File: config.mk
export PLATFORM = ihp-sg13g2
export DESIGN_NAME = input_port_router
export DESIGN_NICKNAME = d
export VERILOG_FILES = /design/src/rtl/input_port_router_pkg.sv /design/src/rtl/input_port_router_fifo.sv /design/src/rtl/input_port_router.sv
export SDC_FILE = /design/constraint.sdc
export NUM_CORES = 1
export LEC_CHECK = 0
export BUFFER_PORTS_ARGS = -buffer_cell sg13g2_buf_4
export CAP_MARGIN = 20
export CORE_AREA = 22 22 230 233
export CTS_BUF_LIST = sg13g2_buf_4 sg13g2_buf_8
export CTS_CLUSTER_SIZE = 5
export DETAILED_ROUTE_END_ITERATION = 7
export DIE_AREA = 0 0 252 255
export GPL_TIMING_DRIVEN = 0
export PLACE_DENSITY = 0.83
export SLEW_MARGIN = 20
export SYNTH_ARGS = -nofsm -noshare
export SYNTH_HDL_FRONTEND = slang
export SYNTH_HIERARCHICAL = 1
export SYNTH_SLANG_ARGS = --single-unit
File: constraint.sdc
create_clock -name clk -period 2.3 [get_ports clk]
set_clock_uncertainty 0.15 [all_clocks]
set_input_delay 0 -clock clk [delete_from_list [all_inputs] [get_ports clk]]
set_output_delay 0 -clock clk [all_outputs]
set_load 0.02 [all_outputs]
File: src/rtl/input_port_router_pkg.sv
// Shared definitions for the mesh router ingress path: field widths, direction
// encoding, packet layout and the XY dimension-order route function.
package input_port_router_pkg;

  localparam int NETWORK_ADDRESS_W    = 4;
  localparam int CACHE_BANK_ADDRESS_W = 8;
  localparam int DESTINATION_W        = NETWORK_ADDRESS_W + CACHE_BANK_ADDRESS_W;
  localparam int PACKET_DATA_W        = 32;
  localparam int NUM_DIRECTIONS       = 5;

  typedef enum logic [2:0] {
    DIR_NORTH = 3'd0,
    DIR_SOUTH = 3'd1,
    DIR_EAST  = 3'd2,
    DIR_WEST  = 3'd3,
    DIR_LOCAL = 3'd4
  } direction_e;

  typedef logic [NUM_DIRECTIONS-1:0] routeOneHot_t;

  typedef struct packed {
    logic [DESTINATION_W-1:0]     destination;
    logic [NETWORK_ADDRESS_W-1:0] requester;
    logic                         read;
    logic                         write;
    logic [PACKET_DATA_W-1:0]     data;
  } packet_t;

  typedef enum logic {
    OUT_EMPTY   = 1'b0,
    OUT_PRESENT = 1'b1
  } outState_e;

  function automatic routeOneHot_t dirOneHot(input direction_e dir);
    routeOneHot_t oneHot;
    oneHot      = '0;
    oneHot[dir] = 1'b1;
    return oneHot;
  endfunction

  // X is resolved before Y; coordinates arrive zero-extended so the compares stay unsigned.
  function automatic routeOneHot_t xyRoute(input logic [7:0] dx, input logic [7:0] dy,
                                           input logic [7:0] localX, input logic [7:0] localY);
    if (dx > localX)      return dirOneHot(DIR_EAST);
    else if (dx < localX) return dirOneHot(DIR_WEST);
    else if (dy > localY) return dirOneHot(DIR_SOUTH);
    else if (dy < localY) return dirOneHot(DIR_NORTH);
    else                  return dirOneHot(DIR_LOCAL);
  endfunction

endpackage

File: src/rtl/input_port_router_fifo.sv
// Parameterised synchronous circular FIFO with occupancy count; storage is not
// reset, only the pointers and count are.
module router_fifo #(
  parameter int WIDTH = 8,
  parameter int DEPTH = 4
) (
  input  logic                       clk,
  input  logic                       reset,
  input  logic                       push,
  input  logic                       pop,
  input  logic [WIDTH-1:0]           wrData,
  output logic [WIDTH-1:0]           rdData,
  output logic                       full,
  output logic                       empty,
  output logic [$clog2(DEPTH):0]     count
);

  localparam int PTR_W = $clog2(DEPTH);

  logic [WIDTH-1:0] mem [DEPTH];
  logic [PTR_W-1:0] wrPtr;
  logic [PTR_W-1:0] rdPtr;
  logic             doPush;
  logic             doPop;

  assign full   = (count == (PTR_W+1)'(DEPTH));
  assign empty  = (count == '0);
  assign doPop  = pop && !empty;
  // A simultaneous pop frees the slot being written, so push is legal at full.
  assign doPush = push && (!full || doPop);
  assign rdData = mem[rdPtr];

  always_ff @(posedge clk) begin
    if (reset) begin
      wrPtr <= '0;
      rdPtr <= '0;
      count <= '0;
    end else begin
      if (doPush) wrPtr <= wrPtr + 1'b1;
      if (doPop)  rdPtr <= rdPtr + 1'b1;
      case ({doPush, doPop})
        2'b10:   count <= count + 1'b1;
        2'b01:   count <= count - 1'b1;
        default: count <= count;
      endcase
    end
  end

  always_ff @(posedge clk) begin
    if (doPush) mem[wrPtr] <= wrData;
  end

endmodule

File: src/rtl/input_port_router.sv
// Mesh router ingress port: buffers link packets, routes XY at write time and
// presents the head packet one-hot to the downstream consumers until accepted.
module input_port_router
  import input_port_router_pkg::*;
#(
  parameter int NETWORK_ADDRESS_WIDTH    = 4,
  parameter int CACHE_BANK_ADDRESS_WIDTH = 8,
  parameter int DATA_WIDTH               = 32,
  parameter int FIFO_DEPTH               = 4,
  parameter int LOCAL_X                  = 1,
  parameter int LOCAL_Y                  = 1
) (
  input  logic                                                clk,
  input  logic                                                reset,
  input  logic                                                inValid,
  output logic                                                inReady,
  input  logic [NETWORK_ADDRESS_WIDTH+CACHE_BANK_ADDRESS_WIDTH-1:0] inDestinationAddress,
  input  logic [NETWORK_ADDRESS_WIDTH-1:0]                    inRequesterAddress,
  input  logic                                                inRead,
  input  logic                                                inWrite,
  input  logic [DATA_WIDTH-1:0]                               inData,
  output logic                                                selectBit_NORTH,
  output logic                                                selectBit_SOUTH,
  output logic                                                selectBit_EAST,
  output logic                                                selectBit_WEST,
  output logic                                                selectBit_LOCAL,
  output logic [NETWORK_ADDRESS_WIDTH+CACHE_BANK_ADDRESS_WIDTH-1:0] destinationAddressOut,
  output logic [NETWORK_ADDRESS_WIDTH-1:0]                    requesterAddressOut,
  output logic                                                readOut,
  output logic                                                writeOut,
  output logic [DATA_WIDTH-1:0]                               dataOut,
  input  logic                                                outAccept,
  output logic                                                dropPulse,
  output logic [7:0]                                          dropCount
);

  localparam int HALF_W  = NETWORK_ADDRESS_WIDTH / 2;
  localparam int DEST_W  = NETWORK_ADDRESS_WIDTH + CACHE_BANK_ADDRESS_WIDTH;
  localparam int COUNT_W = $clog2(FIFO_DEPTH) + 1;

  typedef struct packed {
    routeOneHot_t                     route;
    logic [DEST_W-1:0]                destination;
    logic [NETWORK_ADDRESS_WIDTH-1:0] requester;
    logic                             read;
    logic                             write;
    logic [DATA_WIDTH-1:0]            data;
  } entry_t;

  function automatic logic [7:0] satIncrement(input logic [7:0] value);
    return (value == 8'hFF) ? value : value + 8'd1;
  endfunction

  entry_t                           wrEntry_p0;
  entry_t                           headEntry;
  entry_t                           head_p1;
  logic [NETWORK_ADDRESS_WIDTH-1:0] destNode;
  logic                             accept;
  logic                             malformed;
  logic                             push_p0;
  logic                             fifoFull;
  logic                             fifoEmpty;
  logic [COUNT_W-1:0]               fifoCount;
  logic                             unusedFifoCount;
  logic                             loadHead;
  logic                             vld_p1;
  outState_e                        state;
  outState_e                        nextState;

  // Stage p0: link handshake, malformed filter and route computation at FIFO write.
  assign inReady   = !fifoFull;
  assign accept    = inValid && inReady;
  assign malformed = (inRead == inWrite);
  assign push_p0   = accept && !malformed;
  assign destNode  = inDestinationAddress[DEST_W-1 -: NETWORK_ADDRESS_WIDTH];

  always_comb begin
    wrEntry_p0.route       = xyRoute(8'(destNode[HALF_W-1:0]),
                                     8'(destNode[NETWORK_ADDRESS_WIDTH-1:HALF_W]),
                                     8'(LOCAL_X), 8'(LOCAL_Y));
    wrEntry_p0.destination = inDestinationAddress;
    wrEntry_p0.requester   = inRequesterAddress;
    wrEntry_p0.read        = inRead;
    wrEntry_p0.write       = inWrite;
    wrEntry_p0.data        = inData;
  end

  router_fifo #(
    .WIDTH($bits(entry_t)),
    .DEPTH(FIFO_DEPTH)
  ) ingressFifo (
    .clk    (clk),
    .reset  (reset),
    .push   (push_p0),
    .pop    (loadHead),
    .wrData (wrEntry_p0),
    .rdData (headEntry),
    .full   (fifoFull),
    .empty  (fifoEmpty),
    .count  (fifoCount)
  );

  assign unusedFifoCount = ^fifoCount;

  always_ff @(posedge clk) begin
    if (reset) begin
      dropPulse <= 1'b0;
      dropCount <= 8'd0;
    end else begin
      dropPulse <= accept && malformed;
      if (accept && malformed) dropCount <= satIncrement(dropCount);
    end
  end

  // Stage p1: output register presented to the consumers.
  always_ff @(posedge clk) begin
    if (reset) state <= OUT_EMPTY;
    else       state <= nextState;
  end

  always_comb begin
    nextState = state;
    loadHead  = 1'b0;
    case (state)
      OUT_EMPTY: begin
        if (!fifoEmpty) begin
          loadHead  = 1'b1;
          nextState = OUT_PRESENT;
        end
      end
      OUT_PRESENT: begin
        if (outAccept) begin
          loadHead  = !fifoEmpty;
          nextState = fifoEmpty ? OUT_EMPTY : OUT_PRESENT;
        end
      end
      default: nextState = OUT_EMPTY;
    endcase
  end

  always_ff @(posedge clk) begin
    if (loadHead) head_p1 <= headEntry;
  end

  always_comb begin
    vld_p1                = (state == OUT_PRESENT);
    selectBit_NORTH       = vld_p1 && head_p1.route[DIR_NORTH];
    selectBit_SOUTH       = vld_p1 && head_p1.route[DIR_SOUTH];
    selectBit_EAST        = vld_p1 && head_p1.route[DIR_EAST];
    selectBit_WEST        = vld_p1 && head_p1.route[DIR_WEST];
    selectBit_LOCAL       = vld_p1 && head_p1.route[DIR_LOCAL];
    readOut               = vld_p1 && head_p1.read;
    writeOut              = vld_p1 && head_p1.write;
    destinationAddressOut = head_p1.destination;
    requesterAddressOut   = head_p1.requester;
    dataOut               = head_p1.data;
  end

endmodule

==> reports/metrics.cfg, run 1 <==
[sta]
grt_setup_unrepaired=false
finalSetupViolations=0
fmax_mhz=457
period_minus_slack_ps=2190
hold_slack_ps=110
max-slew-margin-rel=0.820
hold_viol=0
slew_viol_final=0
worst_slew_pin_slew_ps=452
fanout_violations=1
fin_setup_tns_ps=0
period_share=0.952

[clocking]
cts_sinks=294
path_clk_slew_ps=30
insertion_delay_ps=320
htreeDepth=4
cts_buffer_depth=3
tritoncts=built
cts_buffers=76
cts-root-buf=buf_8

[global_routing]
grt_pass1_vias=8737
grt_use_total=0.0858
grt-ovfl-total=0
use_metal2=0.221
grtUsagemetal4=0
use_metal3=0.132
grt_pass1_wl_mm=63.8
grt_max_degree=17
antenna_found_initial=0
busiest_layer=Metal2

[cells_and_area]
antenna_cells=0
design_area_um2=31100
regArea_um2=14400
drive_gt1_frac=0.233
multiInputGateArea_um2=8180
final_cell_mix=dfrbpq_1, tiehi, mux2_1, buf_4, buf_8
post-route-util=0.720
fin_nets=1475
syn_to_final_growth_pct=30.3
fill_cells=1678

[yosys]
synthesis.area_um2=23900
synth_top_cells_by_area=dfrbpq_1, mux2_1, mux4_1
ys_warn_count=4
avgSynthCellArea_um2=28.8
ys_seq_elements=294
yosys.area.top_type=dfrbpq_1
ys_types=32
synth_top_area_frac=0.603
netlist_instances=830
ys_seq_area_frac=0.603

[placement]
dpl_cell_area_um2=28000
hpwl_mm=30.2
place_congestion=0.518
portBuffers=118

[pwr]
leakage_uw=1.04
pwr_density_cell_nw_per_um2=519
ir_drop_mv=9.67

[routing]
drt_iter0_markers=262
drt_wl_total_mm=41.3
drc=0
routedWlPerCell_um=29.0
vias=7722
ant_nets=0
dr.pass1.iters=4
via_per_inst=5.42

[setup_path]
critPathMaxFanout=8
cp.arrival_ps=2240
crit_type=flop to flop
start_kind=flop
crit_path_end_kind=flop
critPathLaunch=ingressFifo/count[0]
r2r-start=ingressFifo/count[0]
required_ps=2350

[floorplan]
num_rows=55
core_area_um2=43200
nWellTaps=0
dieArea_um2=64300
die_y_um=255
die_w_um=252
io_pins=119
initial_core_util=0.553

[flow_run]
maxCapViolCount=0

[hold_path]
hold_path_class=input pin to flop
min_from=inDestinationAddress[9]

[outcome]
outcome=finished with violations
violations=fanout limit

kinds of logic (layout without fill, tap and decap cells):
| family | count (synthesis) | after routing | share of synthesized area |
|---|---|---|---|
| xor gates and xnor gates | 7 | 7 | 0.00425 |
| and+or+nand+nor | 75 | 75 | 0.0288 |
| muxes | 330 | 330 | 0.301 |
| AOI/OAI and AO/OA | 17 | 17 | 0.00691 |
| other | 2 | 294 | 0.000608 |
| DFF | 294 | 294 | 0.603 |
| buffers and inverters | 105 | 408 | 0.0552 |
metrics by stage:
step	instances	worst slack (ps)	power, uW
after floorplan	1122	611	11100
after global placement	1240	291	12000
after detailed placement	1285	-783	12100
after CTS	1421	20.4	16200
after global routing	1425	5.09	16700
final	1425	111	16200
cell type report:
cell class	count	share of cell area
buffer	97	0.0410
clock buffer	81	0.0614
clock inverter	1	0.000175
inverter	8	0.00140
multi-input combinational	429	0.263
sequential	294	0.463
tie	294	0.0686
timing repair buffer	221	0.102
Yosys cell counts:
library cell and count:
dfrbpq_1 294, mux2_1 216, mux2_2 59, buf_1 56, mux4_1 55, buf_8 31, nor2_1 20, nor3_1 13
a21oi_1 10, nand2b_1 9, and2_1 8, inv_1 8, buf_2 7, nor2b_1 5, o21ai_1 5, xnor2_1 4
nand2_1 3, nand3_1 3, nor4_1 3, xor2_1 3, a221oi_1 2, and3_1 2, and4_1 2, buf_4 2
nand4_1 2, tiehi 2, and4_2 1, buf_16 1, nand3b_1 1, or2_2 1, or3_1 1, or4_1 1
what timing repair did:
item,in CTS,in global routing
gates resized for setup,49,11
hold buffers,54,0
pin swaps,0,3
setup buffers,0,4
endpoints found under the hold margin,239,0
setup endpoints to repair,211,160
worst paths after layout:
path / end / slack [ps] / depth (start not counted)
setup / recovery: ingressFifo/mem[0][51] / 110 / 14
hold / removal: ingressFifo/mem[3][47] / 110 / 3
setup reg to reg: ingressFifo/mem[0][51] / 110 / 14
hold reg to reg: dataOut[30] / 160 / 1
flip-flops by register name (all words and copies together) (netlist names), 2 cells and up, named ones only:
signal	count
ingressFifo/mem	220
dataOut	32
destinationAddressOut	12
dropCount	8
head_p1	7
requesterAddressOut	4
ingressFifo/count	3
ingressFifo/rdPtr	2
ingressFifo/wrPtr	2
worst max-delay path: stages, from the launching register on:
cell and delay (ps):
dfrbpq_1 210, buf_16 90, buf_2 110, nor3_2 60, nor2b_1 100, buf_2 120, buf_8 100, buf_8 90
nand2b_1 80, o21ai_1 140, nor3_2 150, buf_8 120, buf_8 70, buf_1 240, mux2_2 240
layer usage:
metal	up-vias	wire length, um
Metal1	4178	-
Metal3	31	17500
Metal2	3513	23600
Metal4	0	228
Metal5	-	0
power breakdown:
part           switching [uW]  internal, uW
combinational             912          1690
clock                    1460          2580
sequential                526          9000
Note: power is estimated with default switching activity, not from simulation.
==> inputs of run 2 (changes only) <==
--- a/config.mk
+++ b/config.mk
@@ -7,15 +7,14 @@
 export LEC_CHECK = 0
 export BUFFER_PORTS_ARGS = -buffer_cell sg13g2_buf_4
 export CAP_MARGIN = 20
-export CORE_AREA = 22 22 230 233
+export CORE_AREA = 22 22 191 278
 export CTS_BUF_LIST = sg13g2_buf_4 sg13g2_buf_8
 export CTS_CLUSTER_SIZE = 5
 export DETAILED_ROUTE_END_ITERATION = 7
-export DIE_AREA = 0 0 252 255
+export DIE_AREA = 0 0 213 300
 export GPL_TIMING_DRIVEN = 0
-export PLACE_DENSITY = 0.83
+export PLACE_DENSITY_LB_ADDON = 0.15
 export SLEW_MARGIN = 20
 export SYNTH_ARGS = -nofsm -noshare
 export SYNTH_HDL_FRONTEND = slang
-export SYNTH_HIERARCHICAL = 1
 export SYNTH_SLANG_ARGS = --single-unit
==> reports/metrics.cfg, run 2 <==
[clocking]
tritoncts=built
cts-root-buf=buf_8
cts_setup_buffers=0
path_clk_slew_ps=30
cts_buffer_depth=3
cts_buffers=75
insertion_delay_ps=320
cts_sinks=287
htreeDepth=4

[routing]
drc=0
drt_wl_total_mm=40.0
dr.pass1.iters=6
via_per_inst=5.38
ant_nets=0
routedWlPerCell_um=28.4
drt_iter0_markers=317
vias=7573

[setup_path]
cpMostUsedCell=buf_1
cpPeakStageDelay_ps=290
critPathMaxFanout=8
r2r-start=state
crit_type=flop to flop
r2r-end=destinationAddressOut[1]
rr_worst_depth=9
regToRegSetupSlack_ps=180
required_ps=2350
start_kind=flop
cpMaxStageDelayCell=buf_1
critical_path.top_delay_family=buffers and inverters
critPathBufInv=6
crit_path_end_kind=flop
path_cells=buf_2 > buf_1 > nor2b_1 > nor2_1 > buf_4 > buf_1 > buf_2 > buf_1 > mux2_1
cp.arrival_ps=2170

[cells_and_area]
antenna_cells=0
drive_gt1_frac=0.176
regArea_um2=14100
syn_to_final_growth_pct=29.2
multiInputGateArea_um2=7920
design_area_um2=30600
fill_cells=1774
top_register=ingressFifo.mem
largest_reg_flops=216
final_cell_mix=dfrbpq_1, tiehi, mux2_1, buf_4, buf_1
fin_nets=1456
post-route-util=0.718

[yosys]
yosys.area.top_type=dfrbpq_1
netlist_instances=823
synth_top_area_frac=0.593
synth_top_cells_by_area=dfrbpq_1, mux2_1, mux4_1
ys_warn_count=1
ys_types=31
synth.most_common_cell=dfrbpq_1
synth_ff_type=dfrbpq_1
ys_seq_area_frac=0.593
synth_common_cells=dfrbpq_1, mux2_1, buf_1
ys_seq_elements=287
synthesis.area_um2=23700
avgSynthCellArea_um2=28.8

[pwr]
netSwitchingFraction=0.178
p_comb_frac=0.157
p_clk_frac=0.264
leakage_uw=1.01
switching_power_uw=2720
ir_drop_mv=5.84
pwr_density_cell_nw_per_um2=500
p_seq_frac=0.579
intPower_uw=12600

[placement]
dpl_cell_area_um2=27800
portBuffers=115
hpwl_mm=29.5
place_ws_ps=-118
place_congestion=0.494

[hold_path]
hold_depth=3
hold_end=ingressFifo.mem[3][30]
hold_path_class=input pin to flop
min_from=inData[30]

[outcome]
outcome=finished with violations
violations=fanout limit

[floorplan]
io_pins=119
die_w_um=213
nWellTaps=0
num_rows=67
dieArea_um2=63900
initial_core_util=0.556
core_area_um2=42700
die_y_um=300

[sta]
fmax_mhz=472
hold_viol=0
period_minus_slack_ps=2120
max-slew-margin-rel=0.789
slew_viol_final=0
grt_setup_unrepaired=false
fanout_violations=1
period_share=0.921
worst_slew_pin_slew_ps=529
layout_setup_ws_ps=182
fin_setup_tns_ps=0
finalSetupViolations=0

[global_routing]
grt_pass1_wl_mm=61.6
grt_use_total=0.0851
grt_pass1_vias=8419
antenna_found_initial=0
grt_max_degree=17
grt-ovfl-total=0

[flow_run]
maxCapViolCount=0

## run 2: worst register-to-register path, stage by stage (launching register included)
cell	delay, ps
dfrbpq_1	170
buf_2	80
buf_1	210
nor2b_1	170
nor2_1	80
buf_4	110
buf_1	280
buf_2	210
buf_1	290
mux2_1	230
## run 2: how the worst max path moves through the flow
stage          slack [ps]  cells past startpoint                        to                 start
6_report              180                      9  destinationAddressOut[1]                 state
2_1_floorplan         960                      8    ingressFifo.mem[1][10]  ingressFifo.count[2]
4_1_cts                20                     12    ingressFifo.mem[1][12]                inRead
5_1_grt                40                      9  destinationAddressOut[5]                 state
3_5_place_dp         -120                     11     ingressFifo.mem[1][4]                inRead
3_3_place_gp          690                      8    ingressFifo.mem[3][41]  ingressFifo.count[2]
## run 2: power groups by stage
stage                     sequential [uW]  clock [uW]  combinational [uW]
final                                8870        4040                2410
after global routing                 8980        4270                2610
after CTS                            8890        4080                2450
after detailed placement             8950           0                2370
after global placement               8920           0                2300
after floorplan                      8770           0                1580
## run 2: cell type report
type	count	area share
flip-flops and latches	287	0.459
multi-input cells	419	0.259
repair buffers	216	0.0948
tie cells	287	0.0680
clock buffers	82	0.0632
plain buffers	103	0.0537
inverters	13	0.00237
## run 2: routing by layer
metal / vias up / wire length, um / GRT usage
Metal3: 71 / 16000 / 0.123
Metal2: 3363 / 23200 / 0.229
Metal1: 4139 / - / -
Metal4: 0 / 825 / 0.000626
Metal5: - / 0 / 0
## run 2: kinds of logic after synthesis
group                     Yosys count  share of synthesized area
DFF                               287                      0.593
other                               1                   0.000306
muxes                             327                      0.296
AOI/OAI and AO/OA                  24                     0.0108
xor gates and xnor gates            5                    0.00306
buffers and inverters             116                     0.0724
and+or+nand+nor                    63                     0.0246
## run 2: timing repair
| item | 4_1_cts | 5_1_grt |
|---|---|---|
| endpoints found under the setup margin | 152 | 52 |
| endpoints found under the hold margin | 225 | 0 |
| hold buffers | 54 | 0 |
| gates resized for setup | 4 | 2 |
## run 2: stage by stage
stage	total power (uW)	cells	hold WS, ps
floorplan	10400	1109	-18.8
global placement	11200	1224	55.1
detailed placement	11300	1271	55.9
CTS	15400	1407	84.2
global route	15900	1407	72.5
finish	15300	1407	110
